## src/rtl/hdb3_enc_seq_pkg.sv

```systemverilog
`default_nettype none
// ============================================================================
// Module   : hdb3_pkg
// Purpose  : Shared definitions for the HDB3 encoder codebase. Holds the
//            2-bit symbol codes used on every code bus and the frame
//            sequencer state encoding.
// Revision : 1.0 - initial release
// ============================================================================
package hdb3_pkg;

    // Symbol codes carried on all 2-bit code buses
    localparam logic [1:0] CODE_ZERO = 2'b00;
    localparam logic [1:0] CODE_ONE  = 2'b01;
    localparam logic [1:0] CODE_V    = 2'b11;
    localparam logic [1:0] CODE_B    = 2'b10;

    // Frame sequencer states
    typedef enum logic [2:0] {
        ST_IDLE    = 3'd0,
        ST_PREFILL = 3'd1,
        ST_SEND    = 3'd2,
        ST_FLUSH   = 3'd3,
        ST_DONE    = 3'd4
    } seq_state_t;

endpackage
`default_nettype wire

```

## src/rtl/hdb3_enc_seq_fifo.sv

```systemverilog
`default_nettype none
// ============================================================================
// Module   : hdb3_seq_fifo
// Purpose  : 1-bit synchronous prefetch FIFO, first-word fall-through read.
//            Push and pop in the same cycle leave the count unchanged.
// Ports    : clk, rst (async, active-high)
//            i_push/i_din  - write strobe and data (ignored when full)
//            i_pop         - read strobe (ignored when empty)
//            o_dout        - head-of-queue bit
//            o_count       - current fill level (0..DEPTH)
//            o_full/o_empty- status flags
// Revision : 1.0 - initial release
// ============================================================================
module hdb3_seq_fifo #(
    parameter int DEPTH = 8
) (
    input  logic                     clk,
    input  logic                     rst,
    input  logic                     i_push,
    input  logic                     i_din,
    input  logic                     i_pop,
    output logic                     o_dout,
    output logic [$clog2(DEPTH):0]   o_count,
    output logic                     o_full,
    output logic                     o_empty
);

    localparam int AW = $clog2(DEPTH);
    localparam int CW = AW + 1;

    logic          r_mem [DEPTH];
    logic [AW-1:0] r_wr_ptr;
    logic [AW-1:0] r_rd_ptr;
    logic [CW-1:0] r_count;
    logic          w_do_push;
    logic          w_do_pop;

    assign o_full    = (r_count == CW'(DEPTH));
    assign o_empty   = (r_count == '0);
    assign w_do_push = i_push && !o_full;
    assign w_do_pop  = i_pop && !o_empty;
    assign o_dout    = r_mem[r_rd_ptr];
    assign o_count   = r_count;

    // Storage carries no reset; validity is tracked by the count alone.
    always_ff @(posedge clk) begin
        if (w_do_push) begin
            r_mem[r_wr_ptr] <= i_din;
        end
    end

    always_ff @(posedge clk or posedge rst) begin
        if (rst) begin
            r_wr_ptr <= '0;
            r_rd_ptr <= '0;
            r_count  <= '0;
        end else begin
            if (w_do_push) begin
                r_wr_ptr <= r_wr_ptr + AW'(1);
            end
            if (w_do_pop) begin
                r_rd_ptr <= r_rd_ptr + AW'(1);
            end
            case ({w_do_push, w_do_pop})
                2'b10:   r_count <= r_count + CW'(1);
                2'b01:   r_count <= r_count - CW'(1);
                default: r_count <= r_count;
            endcase
        end
    end

endmodule
`default_nettype wire

```

## src/rtl/hdb3_enc_seq.sv

```systemverilog
`default_nettype none
// ============================================================================
// Module   : hdb3_enc_seq
// Purpose  : Frame sequencer in front of the HDB3 encoder chain. Prefetches
//            payload bits into a FIFO, feeds the chain one code per clock,
//            drains it with zero codes at frame end and re-aligns the
//            valid/sof/eof tags with the codes returned by the chain.
// Ports    : clk, rst (async, active-high)
//            start, frame_len        - frame request (sampled in IDLE)
//            s_valid, s_data, s_ready- payload source handshake
//            enc_din / enc_dout      - encoder chain input / output codes
//            m_code, m_valid, m_sof, m_eof - aligned line symbol stream
//            busy, done, err_underrun- status
//            v_count, b_count        - per-frame V / B symbol counts
// Config   : HDB3_SEQ_STATS_EN - when defined, v_count/b_count are live
//            saturating counters; otherwise both are tied to zero.
// Revision : 1.0 - initial release
// ============================================================================
module hdb3_enc_seq
    import hdb3_pkg::*;
#(
    parameter int PIPE_LAT = 5,
    parameter int LEN_W    = 16,
    parameter int DEPTH    = 8,
    parameter int PREFILL  = 4
) (
    input  logic             clk,
    input  logic             rst,
    input  logic             start,
    input  logic [LEN_W-1:0] frame_len,
    input  logic             s_valid,
    input  logic             s_data,
    output logic             s_ready,
    output logic [1:0]       enc_din,
    input  logic [1:0]       enc_dout,
    output logic [1:0]       m_code,
    output logic             m_valid,
    output logic             m_sof,
    output logic             m_eof,
    output logic             busy,
    output logic             done,
    output logic             err_underrun,
    output logic [LEN_W-1:0] v_count,
    output logic [LEN_W-1:0] b_count
);

    localparam int CW = $clog2(DEPTH) + 1;
    localparam int FW = $clog2(PIPE_LAT + 1);
    localparam logic [LEN_W-1:0] c_prefill_len = LEN_W'(PREFILL);

    seq_state_t       r_state;
    seq_state_t       w_state_nxt;

    logic             w_start_acc;
    logic             w_push;
    logic             w_pop;
    logic             w_last_pop;
    logic             w_fifo_dout;
    logic             w_fifo_full;
    logic             w_fifo_empty;
    logic [CW-1:0]    w_fifo_count;
    logic [LEN_W-1:0] w_prefill_target;

    logic [LEN_W-1:0] r_fetch_left;
    logic [LEN_W-1:0] r_send_left;
    logic [FW-1:0]    r_flush_cnt;
    logic             r_first;
    logic [1:0]       r_enc_din;
    logic             r_tag_v;
    logic             r_tag_sof;
    logic             r_tag_eof;
    logic             r_err;

    logic [PIPE_LAT-1:0] r_v_dly;
    logic [PIPE_LAT-1:0] r_sof_dly;
    logic [PIPE_LAT-1:0] r_eof_dly;

    // ------------------------------------------------------------------
    // Handshake / pop decisions
    // ------------------------------------------------------------------
    assign w_start_acc = (r_state == ST_IDLE) && start;
    assign s_ready     = ((r_state == ST_PREFILL) || (r_state == ST_SEND)) &&
                         !w_fifo_full && (r_fetch_left != '0);
    assign w_push      = s_valid && s_ready;
    assign w_pop       = (r_state == ST_SEND) && !w_fifo_empty;
    assign w_last_pop  = w_pop && (r_send_left == LEN_W'(1));

    // No bits have been popped during PREFILL, so send_left still holds
    // frame_len; short frames only wait for their own length.
    assign w_prefill_target = (r_send_left < c_prefill_len) ? r_send_left
                                                            : c_prefill_len;

    hdb3_seq_fifo #(
        .DEPTH (DEPTH)
    ) u_fifo (
        .clk     (clk),
        .rst     (rst),
        .i_push  (w_push),
        .i_din   (s_data),
        .i_pop   (w_pop),
        .o_dout  (w_fifo_dout),
        .o_count (w_fifo_count),
        .o_full  (w_fifo_full),
        .o_empty (w_fifo_empty)
    );

    // ------------------------------------------------------------------
    // FSM
    // ------------------------------------------------------------------
    always_ff @(posedge clk or posedge rst) begin
        if (rst) begin
            r_state <= ST_IDLE;
        end else begin
            r_state <= w_state_nxt;
        end
    end

    always_comb begin
        w_state_nxt = r_state;
        busy        = (r_state != ST_IDLE);
        done        = (r_state == ST_DONE);
        case (r_state)
            ST_IDLE: begin
                if (start) begin
                    w_state_nxt = (frame_len == '0) ? ST_DONE : ST_PREFILL;
                end
            end
            ST_PREFILL: begin
                if (LEN_W'(w_fifo_count) >= w_prefill_target) begin
                    w_state_nxt = ST_SEND;
                end
            end
            ST_SEND: begin
                if (w_last_pop) begin
                    w_state_nxt = ST_FLUSH;
                end
            end
            ST_FLUSH: begin
                if (r_flush_cnt == FW'(PIPE_LAT - 1)) begin
                    w_state_nxt = ST_DONE;
                end
            end
            ST_DONE: begin
                w_state_nxt = ST_IDLE;
            end
            default: begin
                w_state_nxt = ST_IDLE;
            end
        endcase
    end

    // ------------------------------------------------------------------
    // Frame counters, chain input code and slot tags
    // ------------------------------------------------------------------
    always_ff @(posedge clk or posedge rst) begin
        if (rst) begin
            r_fetch_left <= '0;
            r_send_left  <= '0;
            r_flush_cnt  <= '0;
            r_first      <= 1'b0;
            r_enc_din    <= CODE_ZERO;
            r_tag_v      <= 1'b0;
            r_tag_sof    <= 1'b0;
            r_tag_eof    <= 1'b0;
            r_err        <= 1'b0;
        end else begin
            if (w_start_acc) begin
                r_fetch_left <= frame_len;
            end else if (w_push) begin
                r_fetch_left <= r_fetch_left - LEN_W'(1);
            end

            if (w_start_acc) begin
                r_send_left <= frame_len;
            end else if (w_pop) begin
                r_send_left <= r_send_left - LEN_W'(1);
            end

            if (w_start_acc) begin
                r_first <= 1'b1;
            end else if (w_pop) begin
                r_first <= 1'b0;
            end

            if (r_state == ST_FLUSH) begin
                r_flush_cnt <= r_flush_cnt + FW'(1);
            end else begin
                r_flush_cnt <= '0;
            end

            // Filler slots (prefill, underrun, flush, idle) carry zero code
            r_enc_din <= w_pop ? {1'b0, w_fifo_dout} : CODE_ZERO;
            r_tag_v   <= w_pop;
            r_tag_sof <= w_pop && r_first;
            r_tag_eof <= w_last_pop;

            if (w_start_acc) begin
                r_err <= 1'b0;
            end else if ((r_state == ST_SEND) && w_fifo_empty) begin
                r_err <= 1'b1;
            end
        end
    end

    // ------------------------------------------------------------------
    // Tag delay line: matches the chain latency so tags meet enc_dout
    // ------------------------------------------------------------------
    generate
        if (PIPE_LAT == 1) begin : g_dly_single
            always_ff @(posedge clk or posedge rst) begin
                if (rst) begin
                    r_v_dly   <= '0;
                    r_sof_dly <= '0;
                    r_eof_dly <= '0;
                end else begin
                    r_v_dly   <= r_tag_v;
                    r_sof_dly <= r_tag_sof;
                    r_eof_dly <= r_tag_eof;
                end
            end
        end else begin : g_dly_chain
            always_ff @(posedge clk or posedge rst) begin
                if (rst) begin
                    r_v_dly   <= '0;
                    r_sof_dly <= '0;
                    r_eof_dly <= '0;
                end else begin
                    r_v_dly   <= {r_v_dly[PIPE_LAT-2:0],   r_tag_v};
                    r_sof_dly <= {r_sof_dly[PIPE_LAT-2:0], r_tag_sof};
                    r_eof_dly <= {r_eof_dly[PIPE_LAT-2:0], r_tag_eof};
                end
            end
        end
    endgenerate

    assign enc_din      = r_enc_din;
    assign m_code       = enc_dout;
    assign m_valid      = r_v_dly[PIPE_LAT-1];
    assign m_sof        = r_sof_dly[PIPE_LAT-1];
    assign m_eof        = r_eof_dly[PIPE_LAT-1];
    assign err_underrun = r_err;

    // ------------------------------------------------------------------
    // Optional per-frame V/B statistics
    // ------------------------------------------------------------------
`ifdef HDB3_SEQ_STATS_EN
    logic [LEN_W-1:0] r_v_cnt;
    logic [LEN_W-1:0] r_b_cnt;

    always_ff @(posedge clk or posedge rst) begin
        if (rst) begin
            r_v_cnt <= '0;
            r_b_cnt <= '0;
        end else if (w_start_acc) begin
            r_v_cnt <= '0;
            r_b_cnt <= '0;
        end else if (m_valid) begin
            if ((enc_dout == CODE_V) && (r_v_cnt != '1)) begin
                r_v_cnt <= r_v_cnt + LEN_W'(1);
            end
            if ((enc_dout == CODE_B) && (r_b_cnt != '1)) begin
                r_b_cnt <= r_b_cnt + LEN_W'(1);
            end
        end
    end

    assign v_count = r_v_cnt;
    assign b_count = r_b_cnt;
`else
    assign v_count = '0;
    assign b_count = '0;
`endif

endmodule
`default_nettype wire

```

## config.mk

```make
export PLATFORM = asap7
export DESIGN_NAME = hdb3_enc_seq
export DESIGN_NICKNAME = d
export VERILOG_FILES = /design/src/rtl/hdb3_enc_seq_pkg.sv /design/src/rtl/hdb3_enc_seq_fifo.sv /design/src/rtl/hdb3_enc_seq.sv
export SDC_FILE = /design/constraint.sdc
export NUM_CORES = 1
export LEC_CHECK = 0
export BUFFER_PORTS_ARGS = -buffer_cell BUFx2_ASAP7_75t_R
export CORE_ASPECT_RATIO = 1.5
export CORE_MARGIN = 1
export CORE_UTILIZATION = 53
export CORNER = BC
export CTS_CLUSTER_DIAMETER = 40
export CTS_CLUSTER_SIZE = 40
export DETAILED_ROUTE_END_ITERATION = 6
export GPL_ROUTABILITY_DRIVEN = 1
export PLACE_DENSITY = 0.84
export SYNTH_ARGS = -nofsm -noshare
export SYNTH_HDL_FRONTEND = slang
export SYNTH_HIERARCHICAL = 1
export SYNTH_MINIMUM_KEEP_SIZE = 0
export SYNTH_SLANG_ARGS = --single-unit
```

## constraint.sdc

```tcl
# times in ps, capacitances in fF
create_clock -name clk -period 295 [get_ports clk]
set_input_delay 29.5 -clock clk [delete_from_list [all_inputs] [get_ports clk]]
set_output_delay 29.5 -clock clk [all_outputs]
set_load 0.5 [all_outputs]
```

## asap7_excerpts/config.mk

```make
# From asap7/config.mk (excerpt)
# A value set with ?= is a default, which the design's own settings replace.
export DONT_USE_CELLS          = *x1p*_ASAP7* *xp*_ASAP7*
export DONT_USE_CELLS          += SDF* ICG*
export MIN_ROUTING_LAYER       ?= M2
export MIN_CLK_ROUTING_LAYER   ?= M4
export MAX_ROUTING_LAYER       ?= M7
```

## asap7_excerpts/tech.lef

```lef
# From asap7/lef/asap7_tech_1x_201209.lef (excerpt)
LAYER M2
  TYPE ROUTING ;
  DIRECTION HORIZONTAL ;
  WIDTH 0.018 ;
  PITCH 0.045 0.036 ;
END M2
LAYER M3
  TYPE ROUTING ;
  DIRECTION VERTICAL ;
  PITCH 0.036 ;
  WIDTH 0.018 ;
END M3
LAYER M4
  TYPE ROUTING ;
  DIRECTION HORIZONTAL ;
  PITCH 0.048 ;
  WIDTH 0.024 ;
END M4
LAYER M5
  TYPE ROUTING ;
  DIRECTION VERTICAL ;
  PITCH 0.048 ;
  WIDTH 0.024 ;
END M5
LAYER M6
  TYPE ROUTING ;
  DIRECTION HORIZONTAL ;
  PITCH 0.064 ;
  WIDTH 0.032 ;
END M6
LAYER M7
  TYPE ROUTING ;
  DIRECTION VERTICAL ;
  PITCH 0.064 ;
  WIDTH 0.032 ;
  TYPE ROUTING ;
  DIRECTION VERTICAL ;
END M7
# From asap7/lef/asap7sc7p5t_28_R_1x_220121a.lef (excerpt)
SITE asap7sc7p5t
  CLASS CORE ;
  SIZE 0.054 BY 0.270 ;
END asap7sc7p5t
```

## asap7_excerpts/setRC.tcl

```tcl
# From asap7/setRC.tcl (excerpt)
# Resistance in kohm and capacitance in fF, per um of wire. Final timing uses extracted values instead.
set_layer_rc -layer M2 -resistance 4.62311E-02 -capacitance 1.84542E-01
set_layer_rc -layer M3 -resistance 3.63251E-02 -capacitance 1.53955E-01
set_layer_rc -layer M4 -resistance 2.03083E-02 -capacitance 1.89434E-01
set_layer_rc -layer M5 -resistance 1.93005E-02 -capacitance 1.71593E-01
set_layer_rc -layer M6 -resistance 1.18619E-02 -capacitance 1.76146E-01
set_layer_rc -layer M7 -resistance 1.25311E-02 -capacitance 1.47030E-01
set_wire_rc -signal -resistance 3.23151E-02 -capacitance 1.73323E-01
set_wire_rc -clock -resistance 5.13971E-02 -capacitance 1.44549E-01
```

## asap7_excerpts/cells.lib

```liberty
/* Excerpt of the cell library that the flow read, with its values unchanged. Cells: for some kinds
   of gate, the type with the most instances after synthesis of run 1. Some cells of the worst setup
   path after synthesis of run 1 are included. Some of that path's arcs have their delay table, with
   only the index points near the path's slews and loads. Where several tables fit an arc's edges,
   the slowest sets its delay; tables that set no delay on this path are left out. All files have
   the units and conditions of the first. Other cells, attributes and tables are omitted. */
/* asap7/lib/NLDM/asap7sc7p5t_AO_RVT_FF_nldm_211120.lib.gz */
library (asap7sc7p5t_AO_RVT_FF_nldm_211120) {
  delay_model : table_lookup;
  capacitive_load_unit (1,ff);
  leakage_power_unit : "1pW";
  time_unit : "1ps";
  voltage_unit : "1V";
  nom_temperature : 0;
  nom_voltage : 0.77;
  operating_conditions (PVT_0P77V_0C) {
    process : 1;
    temperature : 0;
    voltage : 0.77;
  }
  lu_table_template (delay_template_7x7_x1) {
    variable_1 : input_net_transition;
    variable_2 : total_output_net_capacitance;
  }
  cell (AO21x1_ASAP7_75t_R) {
    area : 0.08748;
    pin (Y) {
      direction : output;
      function : "(A1 * A2) + (B)";
      timing () {
        related_pin : "B";
        timing_sense : positive_unate;
        timing_type : combinational;
        when : "(!A1 * A2)";
        cell_fall (delay_template_7x7_x1) {
          index_1 ("10, 20");
          index_2 ("1.44, 2.88");
          values ( \
            "18.2854, 22.0666", \
            "20.3957, 24.1997" \
          );
        }
      }
    }
    pin (A1) {
      direction : input;
      capacitance : 0.620008;
    }
    pin (A2) {
      direction : input;
      capacitance : 0.634173;
    }
    pin (B) {
      direction : input;
      capacitance : 0.634463;
    }
  }
}
/* asap7/lib/NLDM/asap7sc7p5t_INVBUF_RVT_FF_nldm_220122.lib.gz */
library (asap7sc7p5t_INVBUF_RVT_FF_nldm_211120) {
  lu_table_template (delay_template_7x7_x1) {
    variable_1 : input_net_transition;
    variable_2 : total_output_net_capacitance;
  }
  cell (BUFx2_ASAP7_75t_R) {
    area : 0.0729;
    leakage_power () {
      value : 86.9786;
    }
    pin (Y) {
      direction : output;
      function : "A";
    }
    pin (A) {
      direction : input;
      capacitance : 0.577042;
    }
  }
  cell (BUFx6f_ASAP7_75t_R) {
    area : 0.1458;
    pin (Y) {
      direction : output;
      function : "A";
      timing () {
        related_pin : "A";
        timing_sense : positive_unate;
        timing_type : combinational;
        cell_rise (delay_template_7x7_x1) {
          index_1 ("20, 40, 80");
          index_2 ("5.76, 11.52");
          values ( \
            "17.0001, 19.9247", \
            "20.5212, 23.5191", \
            "25.1298, 28.2278" \
          );
        }
      }
    }
    pin (A) {
      direction : input;
      capacitance : 1.33316;
    }
  }
  cell (INVx1_ASAP7_75t_R) {
    area : 0.04374;
    leakage_power () {
      value : 32.6162;
    }
    pin (Y) {
      direction : output;
      function : "!A";
      timing () {
        related_pin : "A";
        timing_sense : negative_unate;
        timing_type : combinational;
        cell_rise (delay_template_7x7_x1) {
          index_1 ("20, 40, 80");
          index_2 ("0.72, 1.44");
          values ( \
            "8.68634, 11.5546", \
            "11.5826, 15.3862", \
            "15.5679, 20.7902" \
          );
        }
      }
    }
    pin (A) {
      direction : input;
      capacitance : 0.683716;
    }
  }
}
/* asap7/lib/NLDM/asap7sc7p5t_SIMPLE_RVT_FF_nldm_211120.lib.gz */
library (asap7sc7p5t_SIMPLE_RVT_FF_nldm_250407) {
  lu_table_template (delay_template_7x7) {
    variable_1 : input_net_transition;
    variable_2 : total_output_net_capacitance;
  }
  cell (AND3x1_ASAP7_75t_R) {
    area : 0.08748;
    cell_leakage_power : 64.4823;
    leakage_power () {
      value : 64.4823;
    }
    pin (Y) {
      direction : output;
      function : "(A * B * C)";
    }
    pin (A) {
      direction : input;
      capacitance : 0.653322;
    }
    pin (B) {
      direction : input;
      capacitance : 0.612447;
    }
    pin (C) {
      direction : input;
      capacitance : 0.645417;
    }
  }
  cell (AND5x1_ASAP7_75t_R) {
    area : 0.11664;
    pin (Y) {
      direction : output;
      function : "(A * B * C * D * E)";
      timing () {
        related_pin : "D";
        timing_sense : positive_unate;
        timing_type : combinational;
        cell_rise (delay_template_7x7) {
          index_1 ("5, 10, 20");
          index_2 ("5.76, 11.52");
          values ( \
            "42.9185, 58.836", \
            "43.6827, 59.6158", \
            "45.0067, 60.9195" \
          );
        }
      }
    }
    pin (A) {
      direction : input;
      capacitance : 0.565781;
    }
    pin (B) {
      direction : input;
      capacitance : 0.521039;
    }
    pin (C) {
      direction : input;
      capacitance : 0.519626;
    }
    pin (D) {
      direction : input;
      capacitance : 0.519304;
    }
    pin (E) {
      direction : input;
      capacitance : 0.560405;
    }
  }
  cell (NAND2x2_ASAP7_75t_R) {
    area : 0.1458;
    pin (Y) {
      direction : output;
      function : "(!A) + (!B)";
      timing () {
        related_pin : "B";
        timing_sense : negative_unate;
        timing_type : combinational;
        cell_rise (delay_template_7x7) {
          index_1 ("10, 20");
          index_2 ("5.76, 11.52, 23.04");
          values ( \
            "14.0515, 21.8378, 37.182", \
            "17.418, 25.23, 40.6147" \
          );
        }
      }
    }
    pin (A) {
      direction : input;
      capacitance : 2.09909;
    }
    pin (B) {
      direction : input;
      capacitance : 2.22176;
    }
  }
  cell (OR4x1_ASAP7_75t_R) {
    area : 0.10206;
    pin (Y) {
      direction : output;
      function : "(A) + (B) + (C) + (D)";
      timing () {
        related_pin : "B";
        timing_sense : positive_unate;
        timing_type : combinational;
        cell_fall (delay_template_7x7) {
          index_1 ("5, 10, 20");
          index_2 ("1.44, 2.88");
          values ( \
            "26.6206, 31.3224", \
            "27.5613, 32.2623", \
            "29.6945, 34.3977" \
          );
        }
      }
    }
    pin (A) {
      direction : input;
      capacitance : 0.65693;
    }
    pin (B) {
      direction : input;
      capacitance : 0.613645;
    }
    pin (C) {
      direction : input;
      capacitance : 0.612334;
    }
    pin (D) {
      direction : input;
      capacitance : 0.630443;
    }
  }
}
/* asap7/lib/NLDM/asap7sc7p5t_SEQ_RVT_FF_nldm_220123.lib */
library (asap7sc7p5t_SEQ_RVT_FF_nldm_220123) {
  cell (DFFASRHQNx1_ASAP7_75t_R) {
    area : 0.37908;
    leakage_power () {
      value : 190.671;
    }
    pin (QN) {
      direction : output;
      function : "IQN";
    }
    pin (CLK) {
      direction : input;
      capacitance : 0.503152;
    }
    pin (D) {
      direction : input;
      capacitance : 0.623429;
    }
    pin (RESETN) {
      direction : input;
      capacitance : 0.802909;
    }
    pin (SETN) {
      direction : input;
      capacitance : 1.16446;
    }
    ff (IQN,IQNN) {
      clear : "!SETN";
      clocked_on : "CLK";
      next_state : "!D";
      preset : "!RESETN";
    }
  }
}
```

======== Yosys cells after proc, flatten, opt, wreduce, memory -nomap -nowiden ========
Memory sizes are Yosys's and may differ from the RTL's.
Index checks and enable logic that the tools add are counted.
cells by class
  bitwise logic cells ..................... 0
  reduce and logical (&&, ||, !) cells .... 23
  multiply operators ...................... 0
  multiplexer cells ....................... 20
  add/subtract/negate cells ............... 7
  divide/modulo/power cells ............... 0
  equal/unequal tests ..................... 13
  magnitude comparators ................... 2
  shift operators ......................... 0
operators with widths
  operator                                                     number
  2-to-1 mux 16 bit                                            5
  subtractor 16 x 1 -> 16 bit, second input constant           2
  2-to-1 mux 3 bit                                             6
  equality test 16 x 1 -> 1 bit, second input constant         1
  >= comparator 4 x 16 -> 1 bit                                1
  logical NOT 16 bit                                           1
  less-than comparator 16 x 3 -> 1 bit, second input constant  1
  nonzero test 16 bit                                          1
  one-hot mux 3 bit (4 select lines)                           1
  logical AND 1 bit                                            10
  adder 3 x 1 -> 3 bit, second input constant                  3
  one-hot mux 4 bit (2 select lines)                           1
  nonzero test 2 bit                                           4
  2-to-1 mux 1 bit                                             7
  equality test 3 x 2 -> 1 bit, second input constant          2
  equality test 3 bit, second input constant                   2
  inequality test 2 bit, second input constant                 3
  adder 4 x 1 -> 4 bit, second input constant                  1
  equality test 4 bit, second input constant                   1
  logical NOT 4 bit                                            1
  AND reduction 4 bit                                          1
  subtractor 4 x 1 -> 4 bit, second input constant             1
  equality test 3 x 1 -> 1 bit, second input constant          1
  logical NOT 3 bit                                            1
  other kinds (6)                                              7
word-level totals
  ROM bits ................................ 0
  output and inout bits ................... 43
  input port bits ......................... 23
  bits in latches ......................... 0
  register bits after elaboration ......... 69
  logic and storage cells ................. 82
  memories kept ........................... 1
  memory bits (writable) .................. 8
memory list
  name          depth  width  read ports  clocked after memory_dff  write ports  RTL line                 text
  u_fifo.r_mem  8      1      1           0                         1            hdb3_enc_seq_fifo.sv:31  logic r_mem [DEPTH];

======== Longest topological paths before layout ========
Gate-level depths: netlist of run 1.
  word-level depth ........................ 8
  gate-level depth with buffers ........... 15
  gate-level depth less buffers ........... 13

======== By module ========
The synthesis of run 1 kept the hierarchy.
by module, submodules not included
  module         times used  sequential area each (um^2)  area an instance (um^2)  cells each
  hdb3_enc_seq   1           22.366                       47.793                   329
  hdb3_seq_fifo  1           6.124                        17.015                   134

======== Least setup slack after synthesis of run 1 ========
No wires, ideal clock.
  path type ............................... flip-flop to flip-flop
  start ................................... register u_fifo.r_count[0], in the netlist u_fifo/o_count[0]
  end ..................................... register u_fifo.r_count[1], in the netlist u_fifo/o_count[1]
  path buffers ............................ 1
  library setup time ...................... 14.9 ps
  stages on the path, launching flop included .. 14
  data arrival time ....................... 315.7 ps
  required time ........................... 280.1 ps
  period minus slack after synthesis ...... 330.6 ps
  slack ................................... -35.6 ps
  cell sequence ........................... DFFASRHQNx1 > AND3x2 > NAND2x2 > INVx4 > OR4x1 > NOR2x2 > BUFx6f > INVx1 > AO21x1 > AND2x2 > FAx1 > INVx1 > AND5x1 > AO221x1
on the way
  word-level cells in the longest chain between the ends .. 8
  elaborated cells on any way between the ends .. 16
  those cells by class .................... add/sub: 2; eq/ne: 3; mux: 1; reduce/logical: 10
ends and longest elaborated chain
  what                                                                      RTL line                 text
  start: declaration                                                        hdb3_enc_seq_fifo.sv:34  logic [CW-1:0] r_count;
  start signal: assignment                                                  hdb3_enc_seq_fifo.sv:65  2'b10: r_count <= r_count + CW'(1);
  start signal: assignment                                                  hdb3_enc_seq_fifo.sv:66  2'b01: r_count <= r_count - CW'(1);
  start signal: assignment                                                  hdb3_enc_seq_fifo.sv:67  default: r_count <= r_count;
  equality test 4 bit (*)                                                   hdb3_enc_seq_fifo.sv:38  assign o_full = (r_count == CW'(DEPTH));
  named net w_fifo_full                                                     hdb3_enc_seq.sv:59       logic w_fifo_full;
  logical NOT 1 bit (*)                                                     hdb3_enc_seq.sv:83       !w_fifo_full && (r_fetch_left != '0);
  logical AND 1 bit (*)                                                     hdb3_enc_seq.sv:82       assign s_ready = ((r_state == ST_PREFILL) || (r_state == ST_SEND)) &&
  logical AND 1 bit (*)                                                     hdb3_enc_seq.sv:83
  logical AND 1 bit (*)                                                     hdb3_enc_seq.sv:84       assign w_push = s_valid && s_ready;
  named net w_push                                                          hdb3_enc_seq.sv:55       logic w_push;
  logical AND 1 bit (*)                                                     hdb3_enc_seq_fifo.sv:40  assign w_do_push = i_push && !o_full;
  equality test 2 x 1 -> 1 bit or equality test 2 bit (tied branches)       hdb3_enc_seq_fifo.sv:64  case ({w_do_push, w_do_pop})
  one-hot mux 4 bit (2 select lines) or nonzero test 2 bit (tied branches)  n/a
Mark *: on every way through the listed nets, which the timed path passes. The rest lies on a longest branch.
A chain may end at the register's enable or synchronous reset.

======== Final worst setup path of run 1 ========
  start ................................... register u_fifo.r_count[1], in the netlist u_fifo/o_count[1]
  end ..................................... register u_fifo.r_count[1], in the netlist u_fifo/o_count[1]
on the way
  word-level cells in the longest chain between the ends .. 8
  elaborated cells on any way between the ends .. 16
  those cells by class .................... add/sub: 2; eq/ne: 3; mux: 1; reduce/logical: 10
ends and longest elaborated chain
  what                                                                      RTL line
  equality test 4 bit (*)                                                   hdb3_enc_seq_fifo.sv:38
  named net w_fifo_full                                                     hdb3_enc_seq.sv:59
  logical NOT 1 bit (*)                                                     hdb3_enc_seq_fifo.sv:40, hdb3_enc_seq.sv:83
  logical AND 1 bit                                                         hdb3_enc_seq.sv:82
  logical AND 1 bit                                                         hdb3_enc_seq.sv:83
  logical AND 1 bit                                                         hdb3_enc_seq.sv:84
  logical AND 1 bit (*)                                                     hdb3_enc_seq_fifo.sv:40
  equality test 2 x 1 -> 1 bit or equality test 2 bit (tied branches)       hdb3_enc_seq_fifo.sv:64
  one-hot mux 4 bit (2 select lines) or nonzero test 2 bit (tied branches)  n/a
Marks and branches as above.

======== Cells and area after synthesis of run 1, for the excerpt's cell types ========
instances and area
  library cell      number  total area (um^2)
  DFFASRHQNx1       69      26.157
  INVx1             60      2.624
  BUFx2             44      3.208
  AND3x1            35      3.062
  AO21x1            33      2.887
  OR4x1             9       0.919
  AND5x1            8       0.933
  BUFx6f            6       0.875
  NAND2x2           2       0.292
  other types (40)  197     23.853
  all cells         463     64.808

======== Cell delays on the worst setup path before layout of run 1 ========
No wires, ideal clock.
start of the path
  path type ............................... flip-flop to flip-flop
  clock arrival at the launching flip-flop .. 0.0 ps
arcs
  library cell  arc        edges         input slew (ps)  fanout  load (fF)  cell delay (ps)  output arrival (ps)
  DFFASRHQNx1   CLK to QN  rise to fall  0.0              7       4.94       52.1             52.1
  AND3x2        C to Y     fall to fall  36.6             4       4.03       25.7             77.8
  NAND2x2       B to Y     fall to rise  13.5             7       6.54       16.3             94.1
  INVx4         A to Y     rise to fall  24.8             9       5.43       10.3             104.4
  OR4x1         B to Y     fall to fall  12.6             1       2.11       30.3             134.7
  NOR2x2        A to Y     fall to rise  17.0             9       6.24       16.1             150.8
  BUFx6f        A to Y     rise to rise  22.6             15      11.27      20.3             171.0
  INVx1         A to Y     rise to fall  15.0             5       3.07       13.3             184.3
  AO21x1        B to Y     fall to fall  18.0             2       1.50       20.1             204.4
  AND2x2        B to Y     fall to fall  11.0             1       1.65       16.2             220.6
  FAx1          CI to SN   fall to fall  7.9              2       1.77       40.4             261.0
  INVx1         A to Y     fall to rise  35.3             1       0.52       9.9              270.9
  AND5x1        D to Y     rise to rise  11.7             1       0.53       29.4             300.4
  AO221x1       C to Y     rise to rise  11.8             1       0.62       15.3             315.7
end of the path
  data arrival time ....................... 315.7 ps
  required time ........................... 280.1 ps
  slack ................................... -35.6 ps

==> impl_metrics.py, run 1 <==
metrics = {
    "timing": {
        "slew_headroom": 0.476,
        "tns_ps": 0,
        "final_hold_viol_count": 0,
        "finalSetupViolCount": 0,
        "rsz0062_at_grt": "no",
        "holdWs_ps": 3.18,
        "finalCriticalPeriod_ps": 290,
        "fmax_mhz": 3450,
        "drv_slew": 0,
        "fin_crit_sh": 0.983,
        "worst_pin_slew_ps": 168,
        "fin_skew_ps": 3.58,
    },
    "critical_path": {
        "worstPathRequired_ps": 330,
        "crit_fanout": 5,
        "endpoint_kind": "flip-flop",
        "cp-start-kind": "flip-flop",
        "reg2reg_from": "u_fifo/o_count[1]$_DFFE_PP0P_",
        "rr_endpoint": "u_fifo/o_count[1]$_DFFE_PP0P_",
        "cp_data_arrival_time_ps": 325,
        "crit_path_start": "u_fifo/o_count[1]$_DFFE_PP0P_",
        "r2r_cells": 12,
        "setup.reg_to_reg.worst_slack_ps": 5,
        "criticalPathCategory": "reg2reg",
        "crit_end": "u_fifo/o_count[1]$_DFFE_PP0P_",
    },
    "logic_synthesis": {
        "synth_area_leader_cell": "DFFASRHQNx1",
        "ys_ff_latch": 77,
        "synthTopCellsByCount": "69 x DFFASRHQNx1, 60 x INVx1, 44 x BUFx2",
        "async_reset_ff_frac": 0.896,
        "yosysSeqAreaShare": 0.440,
        "avgSynthCellArea_sq_um": 0.140,
        "netlist_area_sq_um": 64.8,
        "synth_top_area_share": 0.404,
        "netlist_instances": 463,
        "yosysWarnings": 33,
        "synth_area_leaders": "DFFASRHQNx1 40%, BUFx2 4.9%, AND3x1 4.7%, AO21x1 4.5%, INVx1 4.0%",
        "synth_most_common_cell": "DFFASRHQNx1",
        "synth_top_flop_cell": "DFFASRHQNx1",
        "ys_types": 49,
    },
    "grt": {
        "grt_usage": 0.0904,
        "grt_max_degree": 60,
        "grt_pass1_vias": 4358,
        "overflow": 0,
        "grt_pass1_wl_um": 2020,
    },
    "floorplanning": {
        "die-area_sq_um": 171,
        "fp.coreArea_sq_um": 119,
        "rows": 49,
        "start_util": 0.546,
        "io_pins": 66,
        "die_y_um": 15.5,
        "die_w_um": 11.0,
    },
    "routing": {
        "final_antenna_net_count": 0,
        "drt_iter0_markers": 186,
        "wl_m2_um": 371,
        "vias": 4539,
        "viasPerCell": 6.66,
        "drtPass1Iterations": 4,
        "wirelength_um": 1250,
        "wl_m4_um": 124,
        "wl_per_cell_um": 1.83,
        "drc_errors": 0,
        "routed-wl-m3_um": 712,
    },
    "final_layout": {
        "layout-drive-gt1-share": 0.279,
        "antennaDiodeCount": 0,
        "nFillCells": 625,
        "synthToLayoutAreaGrowth_pct": 14.4,
        "num-nets-final": 603,
    },
    "job": {
        "cap_violations": 0,
    },
    "place": {
        "gp_congestion": 0.584,
        "io_buffers": 28,
        "dp_hpwl_um": 938,
    },
    "clock_tree": {
        "root_buffer": "BUFx4",
        "cts_tree": "done",
        "clock_path_buffers": 2,
        "htreeDepth": 3,
        "clk_pin_slew_ps": 18,
        "cts_buffers": 9,
        "clock_latency_ps": 47,
        "clkSinkCount": 77,
    },
    "power_and_ir_drop": {
        "power.leakage_nw": 35.6,
        "powerDensity_nw_per_um2": 30200,
        "peakVddDrop_mv": 7.63,
    },
    "worst_hold_path": {
        "min_path_type": "in2reg",
    },
    "outcome": {
        "status": "finished clean",
    },
}
stage by stage:
stage	setup slack (ps)	instance area, sq um	std cells	power (W)	utilization
3_3_place_gp	13.5	71.4	654	0.00191	0.602
6_report	5.14	74.1	682	0.00224	0.625
5_1_grt	0.995	74.1	682	0.00231	0.625
2_1_floorplan	-32.6	69.3	562	0.00182	-
3_5_place_dp	7.57	71.4	654	0.00194	0.602
4_1_cts	6.08	73.9	679	0.00222	0.623
registers in the layout (all words and copies together) (netlist names):
name             cells
enc_din              1
err_underrun         1
r_eof_dly            5
r_fetch_left        16
r_first              1
r_flush_cnt          3
r_send_left         16
r_sof_dly            5
r_state              3
r_tag_eof            1
r_tag_sof            1
r_tag_v              1
r_v_dly              5
u_fifo/o_count       4
u_fifo/r_mem         8
u_fifo/r_rd_ptr      3
u_fifo/r_wr_ptr      3
cells by family after synthesis:
group / synth area share
AND/OR/NAND/NOR: 0.236
buffers and inverters: 0.116
AO/OA/AOI/OAI: 0.153
flip-flops: 0.440
XOR/XNOR: 0.0481
other: 0.00202
adder cells (fa/ha/maj): 0.00517
what timing repair did:
item | 4_1_cts | 5_1_grt
resized for setup | 0 | 0
hold buffers | 9 | 2
setup endpoints to repair | 0 | 1
setup buffers | 0 | 1
endpoints found under the hold margin | 18 | 2
worst max-delay path: stages (launching register included):
cell         delay (ps)
DFFASRHQNx1          47
AND3x4               27
NAND2x2              13
INVx4                 5
OR4x1                31
NOR2x2               12
INVx4                 7
AO21x1               19
AND2x2               19
FAx1                 43
INVx1                11
AND5x1               26
AO221x1              15
how the worst min path moves through the flow:
stage                                                to  cells after the start                   start
after global routing        r_fetch_left[0]$_DFFE_PP0P_                      2            frame_len[0]
after floorplan           u_fifo/o_count[0]$_DFFE_PP0P_                      1                     rst
after CTS                    r_send_left[7]$_DFFE_PP0P_                      2            frame_len[7]
final                       r_fetch_left[0]$_DFFE_PP0P_                      2            frame_len[0]
after global placement           r_sof_dly[0]$_DFF_PP0_                      1     r_tag_sof$_DFF_PP0_
after detailed placement         r_sof_dly[1]$_DFF_PP0_                      1  r_sof_dly[0]$_DFF_PP0_
cells in the final DEF, fill, tap and decap left out, types with 2 or more instances in the layout:
cell type and count:
NAND2x2 2, BUFx4 9, AND4x2 7, INVx4 3, TIEHIx1 69, AOI21x1 10, OAI21x1 4, OA21x2 12
AO221x1 13, INVx3 3, BUFx12 2, NOR2x1 15, AOI211x1 2, OR3x1 14, XNOR2x2 12, OR2x2 6
XNOR2x1 5, DFFHQNx1 8, BUFx3 22, OR4x1 9, AO32x1 2, AND3x1 35, OA211x2 7, DFFASRHQNx1 69
NAND2x1 16, AND5x2 2, AO221x2 3, TIELOx1 33, AND2x2 20, AND4x1 9, BUFx2 39, OR5x1 4
INVx1 59, AO21x1 33, AND5x1 8, XOR2x2 2
power breakdown:
| group | total (W) | internal (W) | leakage, nW | switching [W] |
|---|---|---|---|---|
| Clock | 0.000283 | 0.000141 | 1.52 | 0.000141 |
| Sequential | 0.000777 | 0.000614 | 8.89 | 0.000163 |
| Combinational | 0.00118 | 0.000601 | 25.2 | 0.000577 |
area by class of cell:
| class | instances | area (sq um) | area share |
|---|---|---|---|
| Clock buffer | 12 | 1.56 | 0.0210 |
| Clock inverter | 4 | 0.321 | 0.00433 |
| Inverter | 63 | 2.90 | 0.0391 |
| Multi-Input combinational cell | 265 | 28.8 | 0.388 |
| Sequential cell | 77 | 28.5 | 0.384 |
| Tap cell | 98 | 2.86 | 0.0386 |
| Tie cell | 102 | 4.46 | 0.0602 |
| Timing Repair Buffer | 61 | 4.77 | 0.0643 |
layer usage:
layer | vias up | track usage
M7 | - | 0
M6 | 0 | 0
M5 | 2 | 0.0298
M4 | 46 | 0.0250
M3 | 325 | 0.210
M2 | 2487 | 0.171
M1 | 1679 | -
(Power assumes the default switching activity.)
==> run 2, diff against run 1 <==
Settings changed: ABC_AREA set to 1, CAP_MARGIN set to 20.
==> impl_metrics.py, run 2 <==
metrics = {
    "outcome": {
        "status": "finished clean",
    },
    "critical_path": {
        "setup.reg_to_reg.worst_slack_ps": 9,
        "endpoint_kind": "flip-flop",
        "rr_endpoint": "u_fifo/o_count[2]$_DFFE_PP0P_",
        "worstPathRequired_ps": 329,
        "reg2reg_from": "r_fetch_left[4]$_DFFE_PP0P_",
        "cp-start-kind": "flip-flop",
        "crit_path_start": "r_fetch_left[4]$_DFFE_PP0P_",
        "crit_fanout": 4,
        "criticalPathCategory": "reg2reg",
        "cp_data_arrival_time_ps": 321,
        "r2r_cells": 14,
    },
    "routing": {
        "routed-wl-m3_um": 675,
        "wl_per_cell_um": 1.62,
        "drt_iter0_markers": 132,
        "drc_errors": 0,
        "viasPerCell": 6.09,
        "final_antenna_net_count": 0,
        "drtPass1Iterations": 4,
        "vias": 4621,
        "wirelength_um": 1230,
        "wl_m2_um": 383,
        "wl_m4_um": 141,
    },
    "clock_tree": {
        "cts_buffers": 9,
        "cts_tree": "done",
        "clkSinkCount": 77,
        "clock_latency_ps": 49,
        "htreeDepth": 3,
        "clk_pin_slew_ps": 21,
        "root_buffer": "BUFx4",
        "clock_path_buffers": 2,
    },
    "timing": {
        "slew_headroom": 0.470,
        "tns_ps": 0,
        "worst_slack_ps": 8.84,
        "finalSetupViolCount": 0,
        "finalCriticalPeriod_ps": 286,
        "final_hold_viol_count": 0,
        "fmax_mhz": 3490,
        "worst_pin_slew_ps": 170,
        "fin_skew_ps": 3.80,
        "drv_slew": 0,
        "fin_crit_sh": 0.970,
    },
    "power_and_ir_drop": {
        "power.leakage_nw": 38.7,
        "peakVddDrop_mv": 8.21,
        "powerDensity_nw_per_um2": 31300,
        "total_power_w": 0.00250,
    },
    "place": {
        "io_buffers": 28,
        "gp_congestion": 0.556,
        "place_ws_ps": 2.20,
        "dp_hpwl_um": 960,
        "dp.cells": 735,
    },
    "final_layout": {
        "nFillCells": 651,
        "seq_area_sq_um": 28.5,
        "antennaDiodeCount": 0,
        "finalNonFillerCells": 759,
        "top_regs": "r_fetch_left: 16 flops, r_send_left: 16 flops, u_fifo/r_mem: 8 flops",
        "final_common_cell": "INVx1",
        "synthToLayoutAreaGrowth_pct": 14.7,
        "multi_input_comb_area_sq_um": 33.7,
        "layout-drive-gt1-share": 0.199,
        "layout_common_cells": "88 x INVx1, 78 x NAND2x1, 69 x DFFASRHQNx1, 69 x TIEHIx1, 38 x OAI21x1",
        "num-nets-final": 676,
    },
    "floorplanning": {
        "rows": 51,
        "fp.coreArea_sq_um": 128,
        "die_y_um": 16.1,
        "die_w_um": 11.4,
        "start_util": 0.545,
        "io_pins": 66,
        "die-area_sq_um": 182,
    },
    "grt": {
        "grt_usage": 0.0856,
        "grt_max_degree": 60,
        "grt_pass1_vias": 4430,
        "overflow": 0,
        "grt_pass1_wl_um": 2010,
    },
    "logic_synthesis": {
        "netlist_instances": 541,
        "yosysWarnings": 33,
        "yosysSeqAreaShare": 0.408,
        "netlist_area_sq_um": 69.8,
        "synth_top_flop_cell": "DFFASRHQNx1",
        "synth_area_leaders": "DFFASRHQNx1 37%, NAND2x1 9.8%, OAI21x1 6.4%, INVx1 5.6%, NOR2x1 4.8%",
        "synth_top_area_share": 0.375,
        "ys_ff_latch": 77,
        "async_reset_ff_frac": 0.896,
        "synth_most_common_cell": "INVx1",
        "synthTopCellsByCount": "90 x INVx1, 78 x NAND2x1, 69 x DFFASRHQNx1",
        "ys_types": 36,
        "synth_area_leader_cell": "DFFASRHQNx1",
        "avgSynthCellArea_sq_um": 0.129,
    },
    "job": {
        "cap_violations": 0,
    },
    "worst_hold_path": {
        "min_path_type": "in2async",
    },
}
[run 2: cell types whose count changed after synthesis, moves of 7 or more]
cell,before,now
NAND2x1,16,78
OAI21x1,4,38
INVx1,60,90
NOR2x1,15,38
AOI21x1,10,25
OR3x1,14,1
XOR2x2,2,15
XNOR2x2,12,2
AND2x2,20,11
AND4x1,9,1
AND5x1,8,0
AO221x1,13,5
AND4x2,7,0
[run 2: cell type report]
type                            instances  area share
Tie cell                              102      0.0557
Timing Repair Buffer                   45      0.0444
Clock buffer                           12      0.0239
Multi-Input combinational cell        324       0.421
Clock inverter                          4     0.00984
Inverter                               93      0.0523
Sequential cell                        77       0.356
Tap cell                              102      0.0372
[run 2: worst max path at each step]
stage / endpoint / slack (ps) / depth (start not counted)
after floorplan: u_fifo/o_count[2]$_DFFE_PP0P_ / 3 / 13
after global placement: u_fifo/o_count[2]$_DFFE_PP0P_ / 10 / 14
after detailed placement: u_fifo/o_count[2]$_DFFE_PP0P_ / 2 / 14
after CTS: u_fifo/o_count[2]$_DFFE_PP0P_ / 2 / 14
after global routing: u_fifo/o_count[2]$_DFFE_PP0P_ / -0.2 / 14
final: u_fifo/o_count[2]$_DFFE_PP0P_ / 9 / 14
[run 2: critical path, stage by stage (launching register included)]
cell and delay (ps):
DFFASRHQNx1 54, NAND2x1 19, NOR2x1 17, NAND2x2 16
NOR2x2 12, AOI21x1 14, AND2x4 18, INVx1 8
AOI21x1 14, NOR2x1 14, FAx1 28, INVx1 14
OAI21x1 8, NAND2x1 10, XOR2x2 24
[run 2: what timing repair did]
item / in CTS / in global routing
pin swaps: 0 / 5
setup endpoints to repair: 1 / 1
hold buffers: 2 / 0
setup buffers: 2 / 4
endpoints found under the hold margin: 11 / 0
gates resized for setup: 0 / 3
[run 2: routing by layer]
metal / vias to the layer above / GRT usage / share of wire
M7: - / 0 / 0
M6: 0 / 0 / 0
M5: 0 / 0.0230 / 0.024
M4: 35 / 0.0275 / 0.11
M3: 300 / 0.189 / 0.55
M2: 2501 / 0.175 / 0.31
M1: 1785 / - / -
[run 2: per-stage QoR]
stage / instance area, sq um / hold slack (ps) / util
6_report: 80.0 / 5.63 / 0.626
5_1_grt: 80.0 / 3.58 / 0.626
4_1_cts: 79.6 / 3.62 / 0.622
3_5_place_dp: 76.5 / 31.2 / 0.598
3_3_place_gp: 76.5 / 31.0 / 0.598
2_1_floorplan: 74.1 / 27.6 / -
[run 2: where the power goes]
part           total, W  internal, W  leakage, nW  switching [W]
Sequential     0.000757     0.000605         8.78       0.000152
Combinational   0.00141     0.000603         27.9       0.000807
Clock          0.000334     0.000181         1.97       0.000154
[run 2: kinds of logic (layout without fill, tap and decap cells)]
| family | after synthesis | in the layout | synth area share |
|---|---|---|---|
| compound gates | 112 | 112 | 0.175 |
| xor+xnor | 19 | 19 | 0.0441 |
| fa+ha+maj | 2 | 2 | 0.00481 |
| buf+inv | 137 | 154 | 0.109 |
| flops | 77 | 77 | 0.408 |
| other cells | 3 | 102 | 0.00188 |
| simple gates | 191 | 191 | 0.257 |
==> run 3, diff against run 2 <==
Settings changed: CELL_PAD_IN_SITES_DETAIL_PLACEMENT set to 1, CELL_PAD_IN_SITES_GLOBAL_PLACEMENT set to 1, CORE_UTILIZATION 53 to 43, CTS_BUF_LIST set to BUFx2_ASAP7_75t_R, HOLD_SLACK_MARGIN set to 2.0, PLACE_DENSITY 0.84 to 0.86.
==> impl_metrics.py, run 3 (synthesis results as in run 2) <==
metrics = {
    "routing": {
        "drt_iter0_markers": 66,
        "drc_errors": 0,
        "vias": 4661,
        "wirelength_um": 1460,
        "drtPass1Iterations": 3,
        "viasPerCell": 5.94,
        "final_antenna_net_count": 0,
        "wl_per_cell_um": 1.85,
    },
    "place": {
        "io_buffers": 28,
        "dp.cells": 747,
        "place_ws_ps": 7.21,
        "dp_hpwl_um": 1120,
        "gp_congestion": 0.542,
    },
    "timing": {
        "drv_slew": 0,
        "tns_ps": 0,
        "fin_skew_ps": 5.71,
        "finalSetupViolCount": 0,
        "slew_headroom": 0.687,
        "worst_pin_slew_ps": 100,
        "worst_slack_ps": 5.91,
        "fin_crit_sh": 0.980,
        "final_hold_viol_count": 0,
        "finalCriticalPeriod_ps": 289,
        "fmax_mhz": 3460,
    },
    "floorplanning": {
        "start_util": 0.437,
        "fp.coreArea_sq_um": 160,
        "io_pins": 66,
        "die_y_um": 17.6,
        "die_w_um": 12.4,
        "rows": 57,
        "die-area_sq_um": 218,
    },
    "clock_tree": {
        "cts_buffers": 9,
        "clock_latency_ps": 52,
        "htreeDepth": 3,
        "cts_tree": "done",
        "clkSinkCount": 77,
        "clock_path_buffers": 2,
        "clk_pin_slew_ps": 35,
        "root_buffer": "BUFx2",
    },
    "critical_path": {
        "cp_data_arrival_time_ps": 327,
        "setup.reg_to_reg.worst_slack_ps": 6,
        "criticalPathCategory": "reg2reg",
        "endpoint_kind": "flip-flop",
        "worstPathRequired_ps": 333,
        "cp-start-kind": "flip-flop",
        "crit_fanout": 4,
    },
    "power_and_ir_drop": {
        "powerDensity_nw_per_um2": 30200,
        "power_switching_w": 0.00115,
        "p_comb_frac": 0.589,
        "power.leakage_nw": 38.6,
        "p_int_w": 0.00129,
        "peakVddDrop_mv": 8.79,
        "pwr-share-seq": 0.312,
        "swShare": 0.472,
        "p_clk_frac": 0.099,
    },
    "grt": {
        "grt_pass1_wl_um": 2230,
        "grt_usage": 0.0807,
        "grt_max_degree": 60,
        "overflow": 0,
        "grt_pass1_vias": 4586,
    },
    "final_layout": {
        "finalNonFillerCells": 785,
        "synthToLayoutAreaGrowth_pct": 15.8,
        "layout_common_cells": "89 x INVx1, 78 x NAND2x1, 69 x DFFASRHQNx1, 69 x TIEHIx1, 47 x BUFx2",
        "final_common_cell": "INVx1",
        "top_regs": "r_fetch_left: 16 flops, r_send_left: 16 flops, u_fifo/r_mem: 8 flops",
        "final_util": 0.506,
        "layout-drive-gt1-share": 0.215,
        "num-nets-final": 690,
        "antennaDiodeCount": 0,
    },
    "job": {
        "cap_violations": 0,
    },
    "outcome": {
        "status": "finished clean",
    },
    "worst_hold_path": {
        "min_path_type": "in2reg",
    },
}
## run 3: critical path, stage by stage, from the launching register on
cell and delay [ps]:
DFFASRHQNx1 57, NAND2x2 19, NOR2x1 18, NAND2x1 18, NOR2x2 11, AOI21x1 11
AND2x2 20, INVx1 9, AOI21x1 14, NOR2x1 14, FAx1 27, INVx1 14
OAI21x1 8, NAND2x1 9, XOR2x2 24
## run 3: final timing paths
kind	start	endpoint	cells after the start
worst max-delay path	r_fetch_left[8]$_DFFE_PP0P_	u_fifo/o_count[2]$_DFFE_PP0P_	14
worst min-delay path	frame_len[13]	r_fetch_left[13]$_DFFE_PP0P_	4
worst max register to register	r_fetch_left[8]$_DFFE_PP0P_	u_fifo/o_count[2]$_DFFE_PP0P_	14
worst min register to register	r_eof_dly[0]$_DFF_PP0_	r_eof_dly[1]$_DFF_PP0_	1
max in group asynchronous	rst	r_fetch_left[4]$_DFFE_PP0P_	4
min in group asynchronous	rst	r_send_left[14]$_DFFE_PP0P_	4
## run 3: cell type report
type | instances | area, sq um
clock inverter | 7 | 1.41
multi-input combinational | 324 | 33.6
sequential | 77 | 28.5
fill | 1131 | 78.8
timing repair buffer | 59 | 4.67
tie | 102 | 4.46
clock buffer | 9 | 0.656
inverter | 93 | 4.17
tap | 114 | 3.32
## run 3: layer usage
layer  wire length (um)  up-vias  part of all wire  track usage
M1                    -     1813                 -            -
M3                  865      177              0.59        0.192
M7                    0        -                 0            0
M5                   36        2             0.025       0.0212
M2                  467     2630              0.32        0.154
M4                   86       39             0.059       0.0204
M6                    0        0                 0     0.000294
## run 3: what timing repair did
action | 4_1_cts | 5_1_grt
hold buffers | 3 | 7
setup buffers | 0 | 12
gates resized for setup | 0 | 1
hold endpoints to repair | 34 | 10
setup endpoints to repair | 0 | 1
## run 3: power by group through the flow
stage               registers [W]  clock network [W]  logic, W
floorplan                0.000751                  0   0.00126
global placement         0.000772                  0   0.00135
detailed placement       0.000778                  0   0.00138
CTS                      0.000765           0.000243   0.00139
global route             0.000773           0.000257   0.00150
finish                   0.000761           0.000240   0.00144
## run 3: through the flow
stage,instance area (sq um),total power (W),hold WS [ps]
2_1_floorplan,74.1,0.00201,27.6
3_3_place_gp,76.9,0.00212,30.9
3_5_place_dp,76.9,0.00216,31.2
4_1_cts,79.2,0.00240,2.36
5_1_grt,80.8,0.00253,1.71
6_report,80.8,0.00244,6.27
